## config.mk

```make
export PLATFORM = ihp-sg13g2
export DESIGN_NAME = detect_event_logger
export DESIGN_NICKNAME = d
export VERILOG_FILES = /design/src/rtl/detect_event_logger.sv
export SDC_FILE = /design/constraint.sdc
export NUM_CORES = 1
export LEC_CHECK = 0
export BUFFER_PORTS_ARGS = -buffer_cell sg13g2_buf_2
export CAP_MARGIN = 20
export CORE_UTILIZATION = 54
export CTS_CLUSTER_SIZE = 8
export DETAILED_ROUTE_END_ITERATION = 10
export PLACE_DENSITY = 0.76
export SYNTH_ARGS = -nofsm -noshare
export SYNTH_HDL_FRONTEND = slang
export SYNTH_SLANG_ARGS = --single-unit
```

## constraint.sdc

```tcl
create_clock -name clk -period 1.4 [get_ports clk]
set_input_delay 0.35 -clock clk [delete_from_list [all_inputs] [get_ports clk]]
set_output_delay 0.35 -clock clk [all_outputs]
set_load 0.02 [all_outputs]
```

## src/rtl/detect_event_logger.sv

```systemverilog
// -----------------------------------------------------------------------------
// detect_event_logger
//
// Purpose:
//   Sits behind the "10000001" sequence detector. It turns the detector's Y
//   output into rising-edge events. Each event is stamped with the value of a
//   free-running cycle counter. The stamps are queued in a small
//   first-word-fall-through FIFO, and a consumer drains the FIFO through a
//   valid/ready handshake. The block also keeps a saturating event count and
//   a sticky overflow flag for status readout.
//
// Ports:
//   clk       in   1              rising-edge clock
//   rst       in   1              synchronous reset, active low
//   det       in   1              detector output, synchronous to clk
//   clr       in   1              synchronous clear of FIFO, ev_count, ovf
//                                 (the timestamp counter keeps running)
//   ev_valid  out  1              FIFO head is valid
//   ev_ready  in   1              consumer takes the head when ev_valid & ev_ready
//   ev_ts     out  TS_W           timestamp at FIFO head, 0 when empty
//   ev_count  out  CNT_W          events seen since reset/clr, saturating
//   ovf       out  1              sticky: an event was dropped on a full FIFO
//   level     out  log2(DEPTH)+1  FIFO occupancy, 0..DEPTH
// -----------------------------------------------------------------------------
module detect_event_logger #(
  parameter int TS_W  = 16,
  parameter int DEPTH = 4,
  parameter int CNT_W = 8
) (
  input  logic                     clk,
  input  logic                     rst,
  input  logic                     det,
  input  logic                     clr,
  output logic                     ev_valid,
  input  logic                     ev_ready,
  output logic [TS_W-1:0]          ev_ts,
  output logic [CNT_W-1:0]         ev_count,
  output logic                     ovf,
  output logic [$clog2(DEPTH):0]   level
);

  localparam int PTR_W = $clog2(DEPTH);
  localparam int LVL_W = PTR_W + 1;

  localparam logic [LVL_W-1:0] LEVEL_FULL = LVL_W'(DEPTH);
  localparam logic [CNT_W-1:0] COUNT_MAX  = {CNT_W{1'b1}};

  // Occupancy classes, decoded from the level register. No separate state
  // register is kept, so the class can never disagree with the level.
  localparam logic [1:0] ST_EMPTY   = 2'd0;
  localparam logic [1:0] ST_PARTIAL = 2'd1;
  localparam logic [1:0] ST_FULL    = 2'd2;

  // ---------------------------------------------------------------------------
  // State registers
  // ---------------------------------------------------------------------------
  logic [TS_W-1:0]  ts_reg,     ts_next;
  logic             det_q_reg;
  logic [PTR_W-1:0] rd_ptr_reg, rd_ptr_next;
  logic [PTR_W-1:0] wr_ptr_reg, wr_ptr_next;
  logic [LVL_W-1:0] level_reg,  level_next;
  logic [CNT_W-1:0] count_reg,  count_next;
  logic             ovf_reg,    ovf_next;

  logic [TS_W-1:0]  entries [DEPTH];

  // ---------------------------------------------------------------------------
  // Control decode
  // ---------------------------------------------------------------------------
  logic [1:0] fifo_state;
  logic       is_full;
  logic       event_pulse;
  logic       push;
  logic       pop;
  logic       wr_en;
  logic       drop;

  always_comb begin
    fifo_state = ST_PARTIAL;
    if (level_reg == '0) begin
      fifo_state = ST_EMPTY;
    end else if (level_reg == LEVEL_FULL) begin
      fifo_state = ST_FULL;
    end
  end

  assign is_full     = (fifo_state == ST_FULL);
  assign ev_valid    = (fifo_state != ST_EMPTY);

  // Only the rising edge of det counts as an event. A long high pulse is
  // therefore logged once.
  assign event_pulse = det & ~det_q_reg;

  // clr suppresses both the push and the pop in its cycle. The whole FIFO is
  // discarded anyway, and the event must not be counted.
  assign push  = event_pulse & ~clr;
  assign pop   = ev_valid & ev_ready & ~clr;

  // When the FIFO is full, a same-cycle pop frees the slot under wr_ptr, which
  // equals rd_ptr in that case. The new entry therefore lands behind the
  // remaining DEPTH-1 entries.
  assign wr_en = push & (~is_full | pop);
  assign drop  = push & is_full & ~pop;

  // ---------------------------------------------------------------------------
  // Next-state logic
  // ---------------------------------------------------------------------------
  always_comb begin
    ts_next     = ts_reg + 1'b1;
    rd_ptr_next = rd_ptr_reg;
    wr_ptr_next = wr_ptr_reg;
    level_next  = level_reg;
    count_next  = count_reg;
    ovf_next    = ovf_reg;

    if (clr) begin
      rd_ptr_next = '0;
      wr_ptr_next = '0;
      level_next  = '0;
      count_next  = '0;
      ovf_next    = 1'b0;
    end else begin
      // DEPTH is a power of two, so the pointers wrap naturally.
      if (pop) begin
        rd_ptr_next = rd_ptr_reg + 1'b1;
      end
      if (wr_en) begin
        wr_ptr_next = wr_ptr_reg + 1'b1;
      end

      unique case ({wr_en, pop})
        2'b10:   level_next = level_reg + 1'b1;
        2'b01:   level_next = level_reg - 1'b1;
        default: level_next = level_reg;
      endcase

      // A dropped event still counts as a detection.
      if (push && (count_reg != COUNT_MAX)) begin
        count_next = count_reg + 1'b1;
      end

      if (drop) begin
        ovf_next = 1'b1;
      end
    end
  end

  // ---------------------------------------------------------------------------
  // Sequential state
  // ---------------------------------------------------------------------------
  always_ff @(posedge clk) begin
    if (!rst) begin
      ts_reg     <= '0;
      det_q_reg  <= 1'b0;
      rd_ptr_reg <= '0;
      wr_ptr_reg <= '0;
      level_reg  <= '0;
      count_reg  <= '0;
      ovf_reg    <= 1'b0;
    end else begin
      ts_reg     <= ts_next;
      det_q_reg  <= det;
      rd_ptr_reg <= rd_ptr_next;
      wr_ptr_reg <= wr_ptr_next;
      level_reg  <= level_next;
      count_reg  <= count_next;
      ovf_reg    <= ovf_next;
    end
  end

  // ---------------------------------------------------------------------------
  // FIFO storage: one register per slot, written with the current timestamp.
  // The contents need no reset because ev_ts is masked whenever the FIFO is
  // empty.
  // ---------------------------------------------------------------------------
  generate
    for (genvar gi = 0; gi < DEPTH; gi++) begin : g_slot
      logic [TS_W-1:0] slot_reg;

      always_ff @(posedge clk) begin
        if (rst && wr_en && (wr_ptr_reg == PTR_W'(gi))) begin
          slot_reg <= ts_reg;
        end
      end

      assign entries[gi] = slot_reg;
    end
  endgenerate

  // ---------------------------------------------------------------------------
  // Outputs: these are registers or decodes of registers only. No path runs
  // from det to any output.
  // ---------------------------------------------------------------------------
  assign ev_ts    = ev_valid ? entries[rd_ptr_reg] : '0;
  assign ev_count = count_reg;
  assign ovf      = ovf_reg;
  assign level    = level_reg;

endmodule

```

## ihp-sg13g2_excerpts/config.mk

```make
# Some lines of ihp-sg13g2/config.mk
# The design's config.mk overrides what is set with ?=.
export DONT_USE_CELLS += \
sg13g2_lgcp_1 \
sg13g2_sighold \
sg13g2_slgcp_1 \
sg13g2_dfrbp_2
export IO_PLACER_V ?= Metal2
export IO_PLACER_H ?= Metal3
export MIN_ROUTING_LAYER    ?= Metal2
export MAX_ROUTING_LAYER    ?= Metal5
```

## ihp-sg13g2_excerpts/tech.lef

```lef
# Some lines of ihp-sg13g2/lef/sg13g2_tech.lef
LAYER Metal2
  TYPE ROUTING ;
  DIRECTION VERTICAL ;
  PITCH 0.48 ;
  WIDTH 0.20 ;
END Metal2
LAYER Metal3
  TYPE ROUTING ;
  DIRECTION HORIZONTAL ;
  PITCH 0.42 ;
  WIDTH 0.20 ;
END Metal3
LAYER Metal4
  TYPE ROUTING ;
  DIRECTION VERTICAL ;
  PITCH 0.48 ;
  WIDTH 0.20 ;
END Metal4
LAYER Metal5
  TYPE ROUTING ;
  DIRECTION HORIZONTAL ;
  PITCH 0.42 ;
  WIDTH 0.20 ;
END Metal5
# Some lines of ihp-sg13g2/lef/sg13g2_stdcell.lef
SITE CoreSite
  CLASS CORE ;
  SIZE 0.48 BY 3.78 ;
END CoreSite
```

## ihp-sg13g2_excerpts/setRC.tcl

```tcl
# Some lines of ihp-sg13g2/setRC.tcl
# kohm/um and pF/um, for estimates until the routed wires are extracted.
set_layer_rc -layer Metal2 -resistance 2.53519E-03 -capacitance 1.69121E-04
set_layer_rc -layer Metal3 -resistance 1.54329E-03 -capacitance 1.82832E-04
set_layer_rc -layer Metal4 -resistance 6.31424E-04 -capacitance 1.66454E-04
set_layer_rc -layer Metal5 -resistance 6.84051E-04 -capacitance 8.57431E-05
set_wire_rc -signal -resistance 2.07259E-03 -capacitance 1.73072E-04
set_wire_rc -clock -resistance 2.48603E-03 -capacitance 1.44812E-04
```

## ihp-sg13g2_excerpts/cells.lib

```liberty
/* Parts of the Liberty data used for synthesis and timing (excerpt, values as in the source). It
   holds, for a selection of cell families, the type with the most instances after synthesis of the
   first run. It also covers part of the worst setup path after synthesis of the first run. Some of
   that path's arcs have their delay table, with only the index points near the path's slews and
   loads. The other tables are samples, cut to their first index points. Other cells, attributes and
   tables are omitted. */
/* ihp-sg13g2/lib/sg13g2_stdcell_typ_1p20V_25C.lib */
library (sg13g2_stdcell_typ_1p20V_25C) {
  delay_model : table_lookup;
  capacitive_load_unit (1,pf);
  leakage_power_unit : "1pW";
  time_unit : "1ns";
  voltage_unit : "1V";
  input_threshold_pct_fall : 50;
  input_threshold_pct_rise : 50;
  nom_temperature : 25;
  nom_voltage : 1.2;
  output_threshold_pct_fall : 50;
  output_threshold_pct_rise : 50;
  slew_lower_threshold_pct_fall : 20;
  slew_lower_threshold_pct_rise : 20;
  slew_upper_threshold_pct_fall : 80;
  slew_upper_threshold_pct_rise : 80;
  operating_conditions (sg13g2_stdcell_typ_1p20V_25C) {
    process : 1;
    temperature : 25;
    voltage : 1.2;
  }
  lu_table_template (TIMING_DELAY_7x7ds1) {
    variable_1 : input_net_transition;
    variable_2 : total_output_net_capacitance;
  }
  power_lut_template (passive_POWER_7x1ds1) {
    variable_1 : input_transition_time;
  }
  cell (sg13g2_and2_1) {
    area : 9.072;
    cell_leakage_power : 137.61;
    pin (X) {
      direction : "output";
      function : "(A*B)";
      max_capacitance : 0.3;
    }
    pin (A) {
      direction : "input";
      capacitance : 0.00254256;
      rise_capacitance : 0.00254437;
      fall_capacitance : 0.00254074;
    }
    pin (B) {
      direction : "input";
      capacitance : 0.00253612;
      rise_capacitance : 0.0025895;
      fall_capacitance : 0.00248274;
    }
  }
  cell (sg13g2_and4_1) {
    area : 14.5152;
    pin (X) {
      direction : "output";
      function : "(A*B*C*D)";
      max_capacitance : 0.3;
      timing () {
        related_pin : "D";
        timing_sense : positive_unate;
        timing_type : combinational;
        cell_rise (TIMING_DELAY_7x7ds1) {
          index_1 ("0.0966, 0.174");
          index_2 ("0.001, 0.0234");
          values ( \
            "0.167619, 0.250848", \
            "0.188147, 0.272422" \
          );
        }
      }
    }
    pin (A) {
      direction : "input";
      capacitance : 0.00236977;
      rise_capacitance : 0.0023564;
      fall_capacitance : 0.00238314;
    }
    pin (B) {
      direction : "input";
      capacitance : 0.00249579;
      rise_capacitance : 0.00253026;
      fall_capacitance : 0.00246131;
    }
    pin (C) {
      direction : "input";
      capacitance : 0.00249119;
      rise_capacitance : 0.00253497;
      fall_capacitance : 0.00244741;
    }
    pin (D) {
      direction : "input";
      capacitance : 0.00249915;
      rise_capacitance : 0.00255237;
      fall_capacitance : 0.00244592;
    }
  }
  cell (sg13g2_buf_1) {
    area : 7.2576;
    cell_leakage_power : 110.317;
    pin (X) {
      direction : "output";
      function : "A";
      max_capacitance : 0.3;
    }
    pin (A) {
      direction : "input";
      capacitance : 0.00226339;
      rise_capacitance : 0.00229273;
      fall_capacitance : 0.00223405;
    }
  }
  cell (sg13g2_buf_4) {
    area : 14.5152;
    pin (X) {
      direction : "output";
      function : "A";
      max_capacitance : 1.2;
      timing () {
        related_pin : "A";
        timing_sense : positive_unate;
        timing_type : combinational;
        cell_fall (TIMING_DELAY_7x7ds1) {
          index_1 ("0.0186, 0.0966");
          index_2 ("0.001, 0.0936");
          values ( \
            "0.0624446, 0.126646", \
            "0.0998451, 0.165055" \
          );
        }
      }
    }
    pin (A) {
      direction : "input";
      capacitance : 0.00370215;
      rise_capacitance : 0.0038592;
      fall_capacitance : 0.00354511;
    }
  }
  cell (sg13g2_dfrbpq_1) {
    area : 48.9888;
    cell_leakage_power : 510.516;
    pin (Q) {
      direction : "output";
      function : "IQ";
      max_capacitance : 0.3;
    }
    pin (CLK) {
      direction : "input";
      capacitance : 0.00276968;
      rise_capacitance : 0.00296935;
      fall_capacitance : 0.00253673;
      internal_power () {
        rise_power (passive_POWER_7x1ds1) {
          index_1 ("0.0186, 0.0966, 0.174");
          values ( \
            "0.0110468, 0.0106605, 0.0106869" \
          );
        }
      }
    }
    pin (D) {
      direction : "input";
      capacitance : 0.00141962;
      rise_capacitance : 0.00140953;
      fall_capacitance : 0.00142972;
    }
    pin (RESET_B) {
      direction : "input";
      capacitance : 0.00508666;
      rise_capacitance : 0.00509659;
      fall_capacitance : 0.00507838;
    }
    ff (IQ,IQN) {
      clear : "RESET_B'";
      clocked_on : "CLK";
      next_state : "D";
    }
  }
  cell (sg13g2_mux2_1) {
    area : 18.144;
    cell_leakage_power : 246.339;
    pin (X) {
      direction : "output";
      function : "(!S*A0)+(S*A1)";
      max_capacitance : 0.3;
    }
    pin (A0) {
      direction : "input";
      capacitance : 0.00278055;
      rise_capacitance : 0.00282301;
      fall_capacitance : 0.00273808;
    }
    pin (A1) {
      direction : "input";
      capacitance : 0.00288461;
      rise_capacitance : 0.0029269;
      fall_capacitance : 0.00284232;
    }
    pin (S) {
      direction : "input";
      capacitance : 0.00505031;
      rise_capacitance : 0.00509659;
      fall_capacitance : 0.00500403;
    }
  }
  cell (sg13g2_nand2b_1) {
    area : 9.072;
    pin (Y) {
      direction : "output";
      function : "!(!A_N*B)";
      max_capacitance : 0.3;
      timing () {
        related_pin : "B";
        timing_sense : negative_unate;
        timing_type : combinational;
        cell_fall (TIMING_DELAY_7x7ds1) {
          index_1 ("0.0186, 0.0966");
          index_2 ("0.001, 0.0234, 0.039");
          values ( \
            "0.0378554, 0.132506, 0.196462", \
            "0.0611691, 0.167966, 0.232847" \
          );
        }
      }
    }
    pin (A_N) {
      direction : "input";
      capacitance : 0.00224218;
      rise_capacitance : 0.0022721;
      fall_capacitance : 0.00221226;
    }
    pin (B) {
      direction : "input";
      capacitance : 0.00302537;
      rise_capacitance : 0.00314371;
      fall_capacitance : 0.00290704;
    }
  }
  cell (sg13g2_nor2_2) {
    area : 10.8864;
    pin (Y) {
      direction : "output";
      function : "!(A+B)";
      max_capacitance : 0.3;
      timing () {
        related_pin : "B";
        timing_sense : negative_unate;
        timing_type : combinational;
        cell_rise (TIMING_DELAY_7x7ds1) {
          index_1 ("0.0186, 0.0966");
          index_2 ("0.001, 0.0234, 0.039");
          values ( \
            "0.0310609, 0.0993172, 0.144975", \
            "0.0515849, 0.133242, 0.179925" \
          );
        }
      }
    }
    pin (A) {
      direction : "input";
      capacitance : 0.00580332;
      rise_capacitance : 0.0057576;
      fall_capacitance : 0.00584904;
    }
    pin (B) {
      direction : "input";
      capacitance : 0.00560432;
      rise_capacitance : 0.00575112;
      fall_capacitance : 0.00545751;
    }
  }
  cell (sg13g2_nor2b_1) {
    area : 9.072;
    cell_leakage_power : 130.258;
    pin (Y) {
      direction : "output";
      function : "!(A+!B_N)";
      max_capacitance : 0.3;
    }
    pin (A) {
      direction : "input";
      capacitance : 0.00292348;
      rise_capacitance : 0.00299738;
      fall_capacitance : 0.00284958;
    }
    pin (B_N) {
      direction : "input";
      capacitance : 0.00226593;
      rise_capacitance : 0.00229613;
      fall_capacitance : 0.00223574;
    }
  }
}
```

# --- Word level (Yosys, flattened, before mapping) ---
# Cells that the tools add are included.
classes:
  addsub: 6
  n_mul: 0
  div_mod_pow: 0
  n_lt_le_gt_ge: 1
  eq_ne: 8
  shift: 0
  n_mux: 7
  n_bitwise: 14
  reduce_logical: 11
ops:
  columns: ["op", "n"]
  rows:
  - ["16-bit 2-to-1 mux", 3]
  - ["16-bit binary-select mux with 2-bit select", 1]
  - ["16-bit by 1-bit adder with 16-bit output (second input constant)", 1]
  - ["8-bit by 1-bit adder with 8-bit output (second input constant)", 1]
  - ["2-bit == test (second input constant)", 4]
  - ["8-bit inequality test (second input constant)", 1]
  - ["1-bit bitwise AND", 7]
  - ["1-bit logical AND", 6]
  - ["3-bit one-hot mux with 2 select lines", 1]
  - ["1-bit NOT", 5]
  - ["2-bit by 1-bit adder with 2-bit output (second input constant)", 2]
  - ["2-bit by 1-bit == test with 1-bit output (second input constant)", 2]
  - ["2-bit 2-to-1 mux", 2]
  - ["2-bit nonzero test", 2]
  - ["3-bit by 1-bit adder with 3-bit output (second input constant)", 1]
  - ["3-bit == test (second input constant)", 1]
  - ["3-bit >= comparator (second input constant)", 1]
  - ["3-bit zero test", 1]
  - ["2-bit NOT with 3-bit output", 1]
  - ["3-bit by 1-bit subtractor with 3-bit output (second input constant)", 1]
  - ["2-bit zero test", 1]
  - ["2-bit OR reduction", 1]
  - ["1-bit OR", 1]
word_totals:
  reg_bits: 97
  latch_bits: 0
  ram_bits: 0
  romBits: 0
  out_inout_bits: 29
  word_cells: 58
  n_memories: 0

# --- Logic depth before layout (Yosys ltp) ---
# Gate-level depths: netlist of the first run.
logic_depth:
  word_depth: 10
  depth_mapped: 8
  mapped_depth_nobuf: 5

# --- Worst setup path after synthesis of the first run ---
# Ideal clock, no wire load.
synth_path:
  kind: "input-to-reg"
  startpoint: "input det"
  endpoint: "register g_slot[2].slot_reg[7]"
  arrival_ns: 1.254
  t_required_ns: 1.278
  slack_ns: 0.023
  stages: 8
  path_buffers: 3
  path_cell_list: "nand2b_1 > buf_4 > nor2_2 > nor2b_2 > and4_1 > buf_8 > buf_8 > mux2_1"
synth_via:
  elab_chain_cells: 5
synth_rtl:
  columns: ["item", "line_no", "text"]
  rows:
  - ["start: declaration", "32", "input logic det,"]
  - ["1-bit bitwise AND", "92", "assign event_pulse = det & ~det_q_reg;"]
  - ["1-bit bitwise AND", "96", "assign push = event_pulse & ~clr;"]
  - ["1-bit bitwise AND", "102", "assign wr_en = push & (~is_full | pop);"]
  - ["1-bit logical AND (2 in a row)", "181", "if (rst && wr_en && (wr_ptr_reg == PTR_W'(gi))) begin"]
  - ["end signal: assignment", "182", "slot_reg <= ts_reg;"]
  - ["end: declaration", "178", "logic [TS_W-1:0] slot_reg;"]
# Every way passes these cells.
# A chain may end at the register's enable or synchronous reset.

# --- Worst setup path after layout of the first run ---
layout_path:
  startpoint: "register rd_ptr_reg[0]"
  endpoint: "output ev_ts[12]"
layout_via:
  elab_chain_cells: 5
layout_rtl:
  columns: ["item", "line_no", "text"]
  rows:
  - ["start: declaration", "59", "logic [PTR_W-1:0] rd_ptr_reg, rd_ptr_next;"]
  - ["start signal: assignment", "163", "rd_ptr_reg <= rd_ptr_next;"]
  - ["2-bit NOT with 3-bit output (not written as such)", "194", "assign ev_ts = ev_valid ? entries[rd_ptr_reg] : '0;"]
  - ["16-bit binary-select mux with 2-bit select", "194", null]
  - ["16-bit 2-to-1 mux (not written as such) (2 in a row)", "194", null]
  - ["16-bit 2-to-1 mux", "194", null]
  - ["end: declaration", "36", "output logic [TS_W-1:0] ev_ts,"]
# Every way passes these cells. The select of a mux whose other input is x is not followed.

# --- The excerpt's cells in the synthesized netlist of the first run ---
synth_cell_usage:
  columns: ["cell_type", "n", "total_area_um2"]
  rows:
  - ["dfrbpq_1", 97, 4751.9]
  - ["mux2_1", 67, 1215.6]
  - ["nor2b_1", 22, 199.6]
  - ["buf_1", 20, 145.2]
  - ["and2_1", 16, 145.2]
  - ["nand2b_1", 5, 45.4]
  - ["and4_1", 4, 58.1]
  - ["buf_4", 3, 43.5]
  - ["nor2_2", 1, 10.9]
  - ["other types (20)", 128, 1792.6]
  - ["total", 363, 8407.9]

# --- Worst setup path after synthesis of the first run, arc by arc ---
# Ideal clock, no wire load.
synth_path_start:
  kind: "input-to-reg"
  port_arrival_ns: 0.3500
synth_arcs:
  columns: ["cell_type", "pins", "edges", "in_slew_ns", "fanout", "load_cap_pF", "cell_delay_ns"]
  rows:
  - ["nand2b_1", "B -> Y", "rise -> fall", 0.0000, 1, 0.0036, 0.0427]
  - ["buf_4", "A -> X", "fall -> fall", 0.0365, 7, 0.0234, 0.0866]
  - ["nor2_2", "B -> Y", "fall -> rise", 0.0332, 6, 0.0173, 0.0865]
  - ["nor2b_2", "B_N -> Y", "rise -> rise", 0.0901, 6, 0.0193, 0.1675]
  - ["and4_1", "D -> X", "rise -> rise", 0.1014, 1, 0.0087, 0.1976]
  - ["buf_8", "A -> X", "rise -> rise", 0.0609, 7, 0.0393, 0.0915]
  - ["buf_8", "A -> X", "rise -> rise", 0.0346, 10, 0.0510, 0.0832]
  - ["mux2_1", "S -> X", "rise -> fall", 0.0391, 1, 0.0014, 0.1487]
synth_path_end:
  arrival_ns: 1.2543
  t_required_ns: 1.2777
  slack_ns: 0.0234

==> results of run 1 <==
metal layers:
| layer | routed length [um] | share of wire [%] |
|---|---|---|
| Metal5 | 0 | 0 |
| Metal4 | 228 | 1.8 |
| Metal3 | 5131 | 40 |
| Metal2 | 7556 | 59 |
cells in the final DEF, fill, tap and decap left out, types with 8 or more instances in the layout:
master / synthesis / routed
nor2b_1: 22 / 18
buf_8: 6 / 24
buf_2: 6 / 38
xnor2_1: 13 / 13
nand3_1: 8 / 8
nor3_1: 10 / 9
mux2_1: 67 / 67
and2_1: 16 / 16
nor2_1: 18 / 18
a21oi_1: 9 / 9
nand2_1: 10 / 10
tiehi: 1 / 97
inv_1: 8 / 23
buf_1: 20 / 32
dfrbpq_1: 97 / 94
mux4_1: 16 / 16
cells by family after synthesis:
group / after synthesis / share of synthesized area [%]
AOI/OAI and AO/OA: 12 / 1.360
xor gates and xnor gates: 19 / 3.280
buffers and inverters: 43 / 5.093
DFF: 97 / 56.52
muxes: 83 / 21.71
other: 1 / 0.08632
and+or+nand+nor: 108 / 11.96
worst reg2reg max path, delay by kind of cell (launching register included):
kind | cells | stage delay [ns]
simple gates | 3 | 0.36
buf+inv | 3 | 0.37
flops | 1 | 0.20
mux | 1 | 0.21
cells in the mapped netlist, types with 2 or more instances:
library cell,number
dfrbpq_1,97
mux2_1,67
nor2b_1,22
buf_1,20
nor2_1,18
and2_1,16
mux4_1,16
xnor2_1,13
nand2_1,10
nor3_1,10
a21oi_1,9
inv_1,8
nand3_1,8
buf_2,6
buf_8,6
nand4_1,6
xor2_1,6
nand2b_1,5
and4_1,4
buf_4,3
nor4_1,3
nor4_2,2
o21ai_1,2
power by group through the flow:
| stage | clock network, mW | logic [mW] | registers (mW) |
|---|---|---|---|
| after floorplan | 0 | 0.126 | 3.84 |
| after global placement | 0 | 0.152 | 3.84 |
| after detailed placement | 0 | 0.154 | 3.84 |
| after CTS | 1.64 | 0.157 | 3.80 |
| after global routing | 1.74 | 0.182 | 3.80 |
| final | 1.60 | 0.163 | 3.80 |
per-stage QoR:
stage / setup slack, ns / hold slack (ns) / power, mW / cells
2_1_floorplan: 0.02345 / 0.2986 / 3.962 / 459
3_3_place_gp: -0.007715 / 0.2720 / 3.991 / 498
3_5_place_dp: -0.01196 / 0.2793 / 3.994 / 498
4_1_cts: -0.07525 / 0.1521 / 5.595 / 531
5_1_grt: -0.1271 / 0.1492 / 5.721 / 536
6_report: -0.05567 / 0.1726 / 5.557 / 536
final timing paths:
check	startpoint	endpoint	slack [ns]	cells after the start
max	rd_ptr_reg[0]	ev_ts[12]	-0.06	4
min	det	det_q_reg	0.17	2
max reg2reg	level[1]	g_slot[1].slot_reg[11]	0.16	7
min reg2reg	ovf	ovf	0.28	2
layout make-up:
cell class,instances,area (sq um)
Timing Repair Buffer,80,794.7
Tie cell,97,704.0
Sequential cell,97,4757
Fill cell,688,5022
Multi-Input combinational cell,222,3242
Clock inverter,15,81.65
Inverter,8,43.55
Clock buffer,17,391.9
repair_timing:
item,in CTS,in global routing
setup endpoints to repair,16,17
resized for setup,13,4
setup buffers,1,5
gates cloned,0,0
pin swaps,0,1
==> results.toml, run 1 <==
[global_routing]
grtUsageTotal_pct = 7.147
grt_max_degree = 17
metal3_usage_pct = 10.14
grt_pass1_vias = 3102
grt.metal4_usage_pct = 0.03551
use_metal2_pct = 19.58
busiest_layer = "Metal2"
overflow = 0
antenna_found_initial = 0
grt_pass1_wl_mm = 20.71

[power]
p_int_mw = 4.754
p_per_area_nw_per_um2 = 554.8
p_seq_share_pct = 68.3
share_comb_of_total_power_pct = 2.9
switching_share_pct = 14.45
p_leak_nw = 373.7
ir_drop_mv = 5.850
pwr-share-clk_pct = 28.7
p_sw_mw = 0.8030

[sta]
setup_viol = 16
slew_headroom_pct = 89.38
drv_fanout = 1
skew_ns = 0.003747
maxSlewViolCount = 0
finalHoldViolCount = 0
fin_tns_setup_ns = -0.5407
setup_slack_ns = -0.05567
timing.final.crit_share_pct = 104.0
fmax_mhz = 687.0
grt_setup_unrepaired = "true"
min_period_ns = 1.456
tightest_slew_ns = 0.2662

[outcome]
status = "finished, violations left"
violations = "max-fanout violations, negative setup slack"

[detailed_routing]
drt_first_iter_violations = 135
final_antenna_net_count = 0
num_vias = 2858
wire_per_inst_um = 24.10
drc_errors = 0
via_per_inst = 5.332
finalWirelength_mm = 12.92
dr.pass1.iters = 4

[run]
drv_cap = 0

[floorplan]
initial_core_util_pct = 55.91
die-area_sq_um = 25530
rows = 32
io_pins = 34
tap_cells = 0
core_sq_um = 15040
dieWidth_um = 159.8
die_y_um = 159.8

[yosys]
ys_warn_count = 1
ys_seq_elements = 97
avgSynthCellArea_sq_um = 23.16
netlist_area_sq_um = 8408
synth_top_area_share_pct = 56.52
seq_area_frac_synth_pct = 56.52
syn_inst = 363
synth_area_leader_cell = "dfrbpq_1"
ys.flop_type = "dfrbpq_1"
synth_cell_types = 29
ys_top_cells_by_area = "dfrbpq_1, mux2_1, mux4_1, nor2b_1, xnor2_1"

[placed_design]
place.gp.congestion = 0.4694
dp_hpwl_mm = 9.613
placed_area_sq_um = 9419
io_buffers = 33

[critical_path]
crit_required_ns = 1.05
cp.arrival_ns = 1.11
start_kind = "flop"
path_delay_family = "multiplexers"
crit_chain = "buf_8 > mux4_1 > nor2b_2 > buf_2"
cp_slowest_cell = "mux4_1"
critPathCaptureType = "primary output"
path_class = "reg2out"
worst-path-buf-inv = 2
path_max_fanout = 8
slowest_delay_ns = 0.23

[clocking]
cts_buffer_depth = 2
cts_made_buffers = 17
clock_latency_ns = 0.34
cts_tree = "built"
clock-root-buffer = "buf_4"
hold_buffers = 0
cts.sink_count = 97
htree_num_levels = 4
path_clk_slew_ns = 0.04

[finish]
fin_util_pct = 66.60
finish.net_count = 528
drive_above_1_share_pct = 14.37
stdcell_area_sq_um = 10020
largest_reg_flops = 64
n_antenna_cell = 0
syn_to_final_growth_pct = 19.12

[hold_path]
hold_class = "in2reg"
Power figures use the tool's default switching activity.
==> run 2: changes to the inputs <==
--- a/config.mk
+++ b/config.mk
@@ -11,6 +11,7 @@
 export CTS_CLUSTER_SIZE = 8
 export DETAILED_ROUTE_END_ITERATION = 10
 export PLACE_DENSITY = 0.76
+export REMOVE_ABC_BUFFERS = 1
 export SYNTH_ARGS = -nofsm -noshare
 export SYNTH_HDL_FRONTEND = slang
 export SYNTH_SLANG_ARGS = --single-unit
==> run 2 against run 1 <==
Against the previous run: the run still ends with max-fanout violations, negative setup slack unresolved; critical path depth did not move; global-route usage barely moved; non-clock buffer count rose by 2; routed wire length fell by 3.3%; setup slack got worse by 0.0097 ns; clock power barely moved; final cell count rose by 0.37%; first-iteration DRC count rose by 5.9%; flip-flop and latch count did not move; sequential power barely moved; sequential share of layout area fell by 1.2 points; critical endpoint is now ev_ts[3]; largest cell class unchanged.
==> results.toml, run 2 (synthesis results as in run 1) <==
[detailed_routing]
num_vias = 2883
route.metal3.wl_mm = 5.313
via_per_inst = 5.359
wire_per_inst_um = 23.21
drc_errors = 0
dr.pass1.iters = 4
wl_metal4_um = 87
highest_layer = "Metal4"
final_antenna_net_count = 0
wirelength_metal2_mm = 7.087
finalWirelength_mm = 12.49
drt_first_iter_violations = 143

[finish]
mostFrequentLayoutCells = "tiehi, dfrbpq_1, mux2_1"
finish.net_count = 530
mostFrequentLayoutCell = "tiehi"
drive_above_1_share_pct = 17.10
syn_to_final_growth_pct = 22.25
n_antenna_cell = 0
largest_reg_flops = 64
fin_util_pct = 68.35

[sta]
drv_fanout = 1
slew_headroom_pct = 90.65
skew_ns = 0.005107
grt_setup_unrepaired = "true"
fmax_mhz = 682.4
timing.final.crit_share_pct = 104.7
maxSlewViolCount = 0
tightest_slew_ns = 0.2344
setup_slack_ns = -0.06539
min_period_ns = 1.465
hold_ws_ns = 0.1647
setup_viol = 16
finalHoldViolCount = 0
fin_tns_setup_ns = -0.6321

[hold_path]
hold_class = "in2reg"
min-delay-start = "det"

[clocking]
cts_buffer_depth = 2
path_clk_slew_ns = 0.04
clock-root-buffer = "buf_4"
cts_tree = "built"
htree_num_levels = 4
cts.sink_count = 97
clock_latency_ns = 0.34
cts_made_buffers = 17

[critical_path]
crit_chain = "buf_16 > mux4_1 > nor2b_2 > buf_8"
path_max_fanout = 8
path_class = "reg2out"
path_delay_family = "flip-flops"
r2r-start = "level[2]"
cp.arrival_ns = 1.12
cp_slowest_cell = "dfrbpq_2"
slowest_delay_ns = 0.24
cp-startpoint = "rd_ptr_reg[0]"
crit_required_ns = 1.05
start_kind = "flop"
worst-path-buf-inv = 2
critPathCaptureType = "primary output"

[global_routing]
antenna_found_initial = 0
grt_pass1_vias = 3187
grt_max_degree = 17
grtUsageTotal_pct = 7.108
overflow = 0
grt_pass1_wl_mm = 20.67

[outcome]
violations = "max-fanout violations, negative setup slack"
status = "finished, violations left"

[floorplan]
initial_core_util_pct = 55.91
core_sq_um = 15040
rows = 32
tap_cells = 0
die-area_sq_um = 25530
die_y_um = 159.8
dieWidth_um = 159.8
io_pins = 34

[placed_design]
pre_cts_slack_ns = -0.01377
dp_hpwl_mm = 9.284
io_buffers = 33
place.gp.congestion = 0.4730

[power]
p_leak_nw = 366.8
ir_drop_mv = 10.29
p_per_area_nw_per_um2 = 541.1

[run]
drv_cap = 0
==> run 2: cell types whose count changed in the layout (fill, tap and decap cells not counted) <==
cell      previous run  this run
buf_1               32        28
buf_16               0         1
buf_2               38        30
buf_4                3         5
buf_8               24        35
dfrbpq_1            94        93
dfrbpq_2             3         4
nor2b_1             18        10
nor2b_2              5        13
==> run 2: per-layer routing <==
metal	vias up	GRT usage (%)
Metal5	-	0
Metal4	0	0
Metal3	24	10.57
Metal2	1271	18.87
Metal1	1588	-
==> run 2: power breakdown <==
| group | switching (mW) | total (mW) | internal (mW) |
|---|---|---|---|
| Sequential | 0.0120 | 3.80 | 3.79 |
| Clock | 0.695 | 1.59 | 0.896 |
| Combinational | 0.0924 | 0.172 | 0.0800 |
| Total | 0.800 | 5.56 | 4.76 |
==> run 2: cell type report <==
| cell class | instances | area [sq um] |
|---|---|---|
| clock inverter | 15 | 81.65 |
| inverter | 8 | 43.55 |
| multi-input combinational | 222 | 3271 |
| sequential | 97 | 4759 |
| tie | 97 | 704.0 |
| clock buffer | 17 | 391.9 |
| timing repair buffer | 82 | 1027 |
| fill | 664 | 4759 |
==> run 2: final timing paths <==
| kind | slack (ns) | depth (start not counted) | end |
|---|---|---|---|
| setup / recovery | -0.07 | 4 | ev_ts[3] |
| hold / removal | 0.16 | 2 | det_q_reg |
| setup reg to reg | 0.19 | 7 | g_slot[0].slot_reg[3] |
| hold reg to reg | 0.31 | 2 | ovf |
==> run 2: stage by stage <==
step           cell area (sq um)  instances  total power [mW]
5_1_grt                    10280        538             5.718
3_3_place_gp                9399        499             3.991
3_5_place_dp                9399        499             3.994
4_1_cts                    10020        533             5.581
2_1_floorplan               8720        424             3.948
6_report                   10280        538             5.562
==> run 2: timing repair <==
action	CTS	global route
endpoints found under the setup margin	17	17
pin swaps	1	1
gates resized for setup	20	25
setup buffers	2	5
hold buffers	0	0
==> run 2: worst reg2reg max path, delay by kind of cell, from the launching register on <==
family	cells	stage delay, ns
buffers and inverters	3	0.33
muxes	1	0.19
and+or+nand+nor	3	0.38
DFF	1	0.20
==> run 3: changes to the inputs <==
==> constraint.sdc (replaced) <==
create_clock -name clk -period 1.2 [get_ports clk]
set_input_delay 0.3 -clock clk [delete_from_list [all_inputs] [get_ports clk]]
set_output_delay 0.3 -clock clk [all_outputs]
set_load 0.02 [all_outputs]
==> run 3 against run 2 <==
Against the previous run: the flow still finishes with violations (max-fanout violations, negative setup slack); first-iteration DRC count decreased by 31%; sequential power rose by 17%; setup slack got worse by 0.14 ns; global-route usage barely moved; combinational power up 30%; clock skew decreased by 0.0015 ns; clock power is 16% higher; clock-buffer cell count unchanged; design area increased by 3.4%; hold slack improved by 0.027 ns; power rose by 17%; critical path depth unchanged; largest power group unchanged.
==> results.toml, run 3 (synthesis results as in run 1) <==
[placed_design]
io_buffers = 33
place.gp.congestion = 0.4719
pre_cts_slack_ns = -0.1687
placed_area_sq_um = 9544
dp_hpwl_mm = 9.489

[power]
p_sw_mw = 0.9351
switching_share_pct = 14.37
p_int_mw = 5.572
pwr-share-clk_pct = 28.4
ir_drop_mv = 6.368
p_seq_share_pct = 68.1
share_comb_of_total_power_pct = 3.4
p_per_area_nw_per_um2 = 612.3
p_leak_nw = 354.0

[sta]
setup_viol = 17
slew_headroom_pct = 90.36
finalHoldViolCount = 0
grt_setup_unrepaired = "true"
setup_slack_ns = -0.2037
fmax_mhz = 712.4
skew_ns = 0.003573
drv_fanout = 1
timing.final.crit_share_pct = 117.0
hold_ws_ns = 0.1922
maxSlewViolCount = 0
tightest_slew_ns = 0.2418
min_period_ns = 1.404

[global_routing]
grt_pass1_vias = 3189
grt_pass1_wl_mm = 20.71
grtUsageTotal_pct = 7.077
antenna_found_initial = 0
overflow = 0
grt_max_degree = 17

[critical_path]
critPathCaptureType = "primary output"
path_delay_family = "flip-flops"
start_kind = "flop"
slowest_delay_ns = 0.24
path_class = "reg2out"
reg2reg_slack_ns = 0.03
cp_slowest_cell = "dfrbpq_2"
cp.arrival_ns = 1.10
worst-path-buf-inv = 2
path_max_fanout = 8
crit_chain = "buf_16 > mux4_1 > nor2b_2 > buf_8"
crit_required_ns = 0.90

[clocking]
clock-root-buffer = "buf_4"
clock_latency_ns = 0.33
cts.sink_count = 97
htree_num_levels = 4
cts_tree = "built"
path_clk_slew_ns = 0.04
hold_buffers = 0
cts_buffer_depth = 2
cts_made_buffers = 17

[run]
drv_cap = 0

[finish]
mostFrequentLayoutCells = "tiehi, dfrbpq_1, mux2_1"
finish.net_count = 544
syn_to_final_growth_pct = 26.39
n_antenna_cell = 0
drive_above_1_share_pct = 18.66
largest_reg_flops = 64
mostFrequentLayoutCell = "tiehi"
stdcell_area_sq_um = 10630
fin_util_pct = 70.67

[floorplan]
die_y_um = 159.8
tap_cells = 0
die-area_sq_um = 25530
dieWidth_um = 159.8
initial_core_util_pct = 55.91
rows = 32
core_sq_um = 15040
io_pins = 34

[detailed_routing]
via_per_inst = 5.315
num_vias = 2934
final_antenna_net_count = 0
drt_first_iter_violations = 98
finalWirelength_mm = 12.70
dr.pass1.iters = 4
wire_per_inst_um = 23.01
drc_errors = 0

[hold_path]
hold_class = "in2reg"

[outcome]
status = "finished, violations left"
violations = "max-fanout violations, negative setup slack"
## run 3: changes by cell type in the layout (fill, tap and decap cells not counted)
cell	change
buf_1	+9
nor2b_1	-3
buf_2	-8
and4_2	+2
buf_8	+12
inv_8	+1
and4_1	-2
inv_1	-1
buf_16	+1
nor2b_2	+3
## run 3: layout make-up
cell class / instances / area, sq um
Fill cell: 641 / 4411
Tie cell: 97 / 704.0
Timing Repair Buffer: 96 / 1348
Clock inverter: 15 / 81.65
Inverter: 8 / 56.25
Sequential cell: 97 / 4759
Multi-Input combinational cell: 222 / 3286
Clock buffer: 17 / 391.9
## run 3: worst min-delay path: cells and delay by family
kind                   cells  cell delay, ns
buffers and inverters      2            0.12
AND/OR/NAND/NOR            1            0.07
## run 3: final timing paths
check        depth (start not counted)                    end           from
max                                  4              ev_ts[15]  rd_ptr_reg[0]
min                                  3              det_q_reg            det
max reg2reg                          6  g_slot[2].slot_reg[0]      det_q_reg
min reg2reg                          2                    ovf            ovf
## run 3: per-layer routing
layer / wire (um) / share of wire, % / vias to the layer above / global-route usage (%)
Metal1: - / - / 1621 / -
Metal2: 7360 / 58 / 1291 / 18.46
Metal3: 5222 / 41 / 22 / 10.73
Metal4: 120 / 0.94 / 0 / 0.05326
Metal5: 0 / 0 / - / 0
## run 3: power by group through the flow
stage | clock (mW) | combinational [mW] | sequential, mW
4_1_cts | 1.89 | 0.201 | 4.43
3_5_place_dp | 0 | 0.183 | 4.48
3_3_place_gp | 0 | 0.180 | 4.48
6_report | 1.85 | 0.224 | 4.43
5_1_grt | 2.02 | 0.248 | 4.43
2_1_floorplan | 0 | 0.122 | 4.48
## run 3: stage by stage
| step | power, mW | instances | setup TNS, ns |
|---|---|---|---|
| after global routing | 6.701 | 552 | -4.930 |
| after CTS | 6.521 | 547 | -3.321 |
| after detailed placement | 4.665 | 510 | -7.973 |
| after global placement | 4.660 | 510 | -7.381 |
| final | 6.507 | 552 | -3.015 |
| after floorplan | 4.606 | 424 | -34.48 |
## run 3: timing repair
item / CTS / global route
endpoints found under the hold margin: 0 / 0
setup buffers: 5 / 5
pin swaps: 2 / 6
resized for setup: 33 / 36
endpoints found under the setup margin: 30 / 83
